[src/rtl/hazard_scoreboard.sv]
// hazard_scoreboard: in-order pipeline hazard control with a latency-tracked destination scoreboard.
module hazard_scoreboard #(
  parameter int REG_AW  = 5,
  parameter int NUM_SRC = 2,
  parameter int DEPTH   = 4,
  parameter int LAT_W   = 3,
  parameter int CNT_W   = 16
) (
  input  logic                      clk_i,
  input  logic                      rst_i,
  input  logic                      id_valid_i,
  input  logic [NUM_SRC*REG_AW-1:0] id_src_i,
  input  logic [NUM_SRC-1:0]        id_src_used_i,
  input  logic                      id_wr_i,
  input  logic [REG_AW-1:0]         id_dest_i,
  input  logic [LAT_W-1:0]          id_lat_i,
  input  logic                      ex_branch_taken_i,
  input  logic                      mem_busy_i,
  output logic                      pc_en_o,
  output logic                      ifid_en_o,
  output logic                      ifid_flush_o,
  output logic                      idex_flush_o,
  output logic                      sb_full_o,
  output logic [CNT_W-1:0]          stall_count_o
);
  localparam logic [DEPTH-1:0] D1 = 1;
  localparam logic [LAT_W-1:0] L1 = 1;
  localparam logic [CNT_W-1:0] C1 = 1;
  logic [DEPTH-1:0] valid_q, valid_d, match, free;
  logic [REG_AW-1:0] dest_q [DEPTH];
  logic [REG_AW-1:0] dest_d [DEPTH];
  logic [LAT_W-1:0] cnt_q [DEPTH];
  logic [LAT_W-1:0] cnt_d [DEPTH];
  logic [LAT_W-1:0] dec [DEPTH];
  logic [CNT_W-1:0] stall_q, stall_d;
  logic hit, full, need_alloc, full_stall, dstall, stall_cyc, alloc;
  always_comb begin
    hit = 1'b0;
    for (int j = 0; j < DEPTH; j++) begin
      match[j] = valid_q[j] && dest_q[j] == id_dest_i;
      for (int i = 0; i < NUM_SRC; i++)
        hit = hit | (id_src_used_i[i] && id_src_i[i*REG_AW +: REG_AW] != '0 &&
                     valid_q[j] && id_src_i[i*REG_AW +: REG_AW] == dest_q[j]);
    end
  end
  // lowest clear bit of valid_q: entries freed this edge are not visible yet
  assign free       = ~valid_q & (valid_q + D1);
  assign full       = &valid_q;
  assign need_alloc = id_valid_i & id_wr_i & (id_dest_i != '0) & (id_lat_i != '0);
  assign full_stall = need_alloc & full & ~|match;
  assign dstall     = id_valid_i & (hit | full_stall);
  assign stall_cyc  = ~mem_busy_i & ~ex_branch_taken_i & dstall;
  assign alloc      = ~mem_busy_i & ~ex_branch_taken_i & ~dstall & need_alloc;
  always_comb begin
    for (int j = 0; j < DEPTH; j++) begin
      dec[j]     = cnt_q[j] - L1;
      valid_d[j] = mem_busy_i ? valid_q[j] : valid_q[j] && cnt_q[j] != L1;
      cnt_d[j]   = mem_busy_i || !valid_q[j] ? cnt_q[j] : dec[j];
      dest_d[j]  = dest_q[j];
      if (alloc && (match[j] || (~|match && free[j]))) begin
        valid_d[j] = 1'b1;
        dest_d[j]  = id_dest_i;
        cnt_d[j]   = match[j] && dec[j] > id_lat_i ? dec[j] : id_lat_i;
      end
    end
  end
  assign stall_d = stall_cyc && stall_q != '1 ? stall_q + C1 : stall_q;
  always_ff @(posedge clk_i) begin
    if (rst_i) begin
      valid_q <= '0;
      stall_q <= '0;
    end else begin
      valid_q <= valid_d;
      stall_q <= stall_d;
    end
    dest_q <= dest_d;
    cnt_q  <= cnt_d;
  end
  assign pc_en_o       = ~rst_i & ~mem_busy_i & (ex_branch_taken_i | ~dstall);
  assign ifid_en_o     = pc_en_o;
  assign ifid_flush_o  = rst_i | (~mem_busy_i & ex_branch_taken_i);
  assign idex_flush_o  = rst_i | (~mem_busy_i & (ex_branch_taken_i | dstall));
  assign sb_full_o     = ~rst_i & full;
  assign stall_count_o = stall_q;
endmodule
[config.mk]
export PLATFORM = asap7
export DESIGN_NAME = hazard_scoreboard
export DESIGN_NICKNAME = d
export VERILOG_FILES = /design/src/rtl/hazard_scoreboard.sv
export SDC_FILE = /design/constraint.sdc
export NUM_CORES = 1
export LEC_CHECK = 0
export BUFFER_PORTS_ARGS = -buffer_cell BUFx2_ASAP7_75t_R
export CAP_MARGIN = 20
export CORE_MARGIN = 1
export CORE_UTILIZATION = 50
export CORNER = BC
export CTS_CLUSTER_SIZE = 8
export DETAILED_ROUTE_END_ITERATION = 16
export PLACE_DENSITY = 0.71
export SYNTH_ARGS = -nofsm -noshare
export SYNTH_HDL_FRONTEND = slang
export SYNTH_SLANG_ARGS = --single-unit
[constraint.sdc]
# times in ps, capacitances in fF
create_clock -name clk_i -period 864 [get_ports clk_i]
set_input_delay 129.6 -clock clk_i [delete_from_list [all_inputs] [get_ports clk_i]]
set_output_delay 129.6 -clock clk_i [all_outputs]
set_load 5 [all_outputs]
==> results.md <==
- Critical Path AT: between 300 and 400 ps
- Top post-synthesis cells by area: DFFHQNx1, XOR2x2, AO21x1, OA21x2, NOR2x1
- Final slew viol count: 0
- Peak VDD IR: 2350 uV
- First-pass GRT wire length: ~2000 um
- Max cap viols: 0
- Mapped Cells: 482
- Vias per Instance: ~7.4
- Io pins: 47
- Worst-Margin Slew: roughly 110 ps
- Part of the cycle the worst path needs: roughly three fifths
- Most common cell after layout, fill and taps aside: DFFHQNx1
- Routability cong.: approximately 0.6
- Routed Antenna Nets: 0
- Final setup viols: 0
- Gate power share: 27.3%
- Syn avg cell area: ~0.12 um^2
- Num CTS Buffers: 5
- Layout Cells excl Fill: about 590
- Worst-path clk slew: approximately 26 ps
- Sw Pwr: 79.48 uW
- Clock Tree Buf Depth: 2
- Post-CTS resize count: 0
- P_int: 196.0 uW
- Clk pwr share: between 20% and 30%
- Per-cell routed wire length: around 2.1 um
- Yosys top cell area share: approximately a quarter
- Core ar.: 117.2 um^2
- Final wirelength: 1225 um
- Hold Buf Count CTS: 0
- Final-stage net count: roughly 530
- Share of layout cells above drive strength 1: about two fifths
- Critical-path maximum fanout: 32
- Count of different cell masters after synthesis: 40
- Die width: about 13 um
- Area growth from synthesis to layout: 8.246%
- Tmin final: ~530 ps
- Sw frac: 28.85%
- Overall Power: 275.5 uW
- CTS root buf: BUFx4
- Slew margin rel.: about two thirds
- All-Layer GR Usage: 9.159%
- Mapped Area: approximately 60 um^2
- Cell taking the most area after synthesis: DFFHQNx1
- FMAX: approximately 1900 MHz
- # H-tree levels: 2
- Row cnt: 40
- Syn Nets: about 500
- Synth warn: 1
- I/O Buffers: 46
- Seq pwr share: around 43%
- Status: finished, final reports clean
- Pwr Density: 4271 nW/um^2
- Final Hold Fails: 0
- Ys async rst share: 0%
- Die Ht: 12.92 um
- Setup_tns: 0 ps
- Synth Register Bits: 52
- DRT iter0 DRCs: 90
- Area of the die: 166.8 um^2
- Uppermost layer routed: M5
- Sequential area share after synthesis: between 20% and 30%
- WP data required: 734 ps
- Worst Setup End Kind: output port
- Drt pass-1 iters: 4
- Antenna diodes: 0
- WL M3: around 650 um
- Largest net degree at the start of global routing: 33
- M4 WL: around 110 um
- HPWL after DPL: 948.2 um
- Vias: between 4000 and 5000
- Post-CTS Setup Bufs: 0
- DRT M2 WL: ~440 um
- Drt drc: 0
- RSZ-0062 raised after global routing: no
- GRT Residual Overflow: 0
- Most frequent cells in the layout: DFFHQNx1, XOR2x2, BUFx2
- TritonCTS sink count: 52
- Dpl cells: about 580
- Post-synth top flop: DFFHQNx1
- Final hold slack: approximately 41 ps
- Vias in the first global route: slightly above 4000
- P_leak: 44.47 nW
- Worst Slack Setup Final: between 300 and 400 ps
- Initial Util: 50.83%
- Clk_skew: around 4.5 ps
- Worst-skew pair later-pin latency: 47 ps
- Critical setup path kind: primary input to output port
- CTS tree: done
- HP Class: flop to flop
- Pre-CTS setup slack: about 340 ps
- Critical path launch point type: primary input
-- synthesized netlist by cell type (all sizes together), types with 3 or more instances --
| cell type | count |
|---|---|
| OA21 | 38 |
| OA211 | 6 |
| AOI211 | 5 |
| AO21 | 45 |
| AND4 | 16 |
| OR2 | 16 |
| OR3 | 17 |
| XNOR2 | 7 |
| NAND2 | 20 |
| BUF | 27 |
| NOR2 | 31 |
| AO32 | 4 |
| AND2 | 21 |
| OAI21 | 10 |
| AO33 | 3 |
| INV | 45 |
| DFFHQN | 52 |
| OR5 | 3 |
| AND5 | 8 |
| AOI21 | 7 |
| AO22 | 4 |
| OA31 | 4 |
| XOR2 | 49 |
| OR4 | 9 |
| AND3 | 20 |
-- logic make-up (layout without fill, tap and decap cells) --
group           count (synthesis)  in the layout  share of synthesized area, %
simple gates                  163            163                         25.86
compound gates                138            138                         26.23
buf+inv                        72             99                         7.169
xor+xnor                       56             56                         15.07
flops                          52             52                         25.45
fa+ha+maj                       1              1                        0.2202
-- per-stage QoR --
stage          utilization, %  instance area [um^2]
4_1_cts                 55.02                 64.50
5_1_grt                 55.02                 64.50
3_5_place_dp            53.72                 62.97
6_report                55.02                 64.50
3_3_place_gp            53.72                 62.97
2_1_floorplan               -                 59.59
-- metal layers --
metal / up-vias / track usage, %
M1: 1744 / -
M2: 2383 / 19.22
M3: 232 / 20.40
M4: 26 / 2.766
M5: 0 / 1.764
M6: 0 / 0
M7: - / 0
-- worst max-delay path: stages --
cell and delay [ps]:
BUFx2 24, OR5x1 24, AND4x1 26, AND5x1 32
AND5x2 26, OA31x2 60, AOI211x1 33, BUFx2 28
-- power by group through the flow --
stage                     Clock [mW]  Sequential [mW]  Combinational [mW]
after CTS                     0.0822            0.119              0.0752
after detailed placement           0            0.123              0.0751
after global routing          0.0847            0.120              0.0784
after floorplan                    0            0.119              0.0691
after global placement             0            0.123              0.0742
final                         0.0812            0.119              0.0753
-- worst paths after layout --
path	endpoint	startpoint	slack [ps]	cells after the start
setup / recovery	pc_en_o	id_dest_i[4]	338	8
hold reg to reg	stall_count_o[13]	stall_count_o[13]	41	1
setup reg to reg	stall_count_o[0]	dest_q[18]	525	8
hold / removal	stall_count_o[13]	stall_count_o[13]	41	1
-- state kept, by name (all words and copies together) (netlist names) --
signal and cells:
cnt_q 12, dest_q 20, stall_count_o 16, valid_q 4
-- layout make-up --
class	instances	area, um^2
multi-input combinational	358	40.15
timing repair buffer	46	3.353
tap	80	2.333
clock inverter	1	0.1458
clock buffer	7	1.385
sequential	52	15.16
fill	622	52.72
inverter	45	1.968
(Power assumes the default switching activity.)
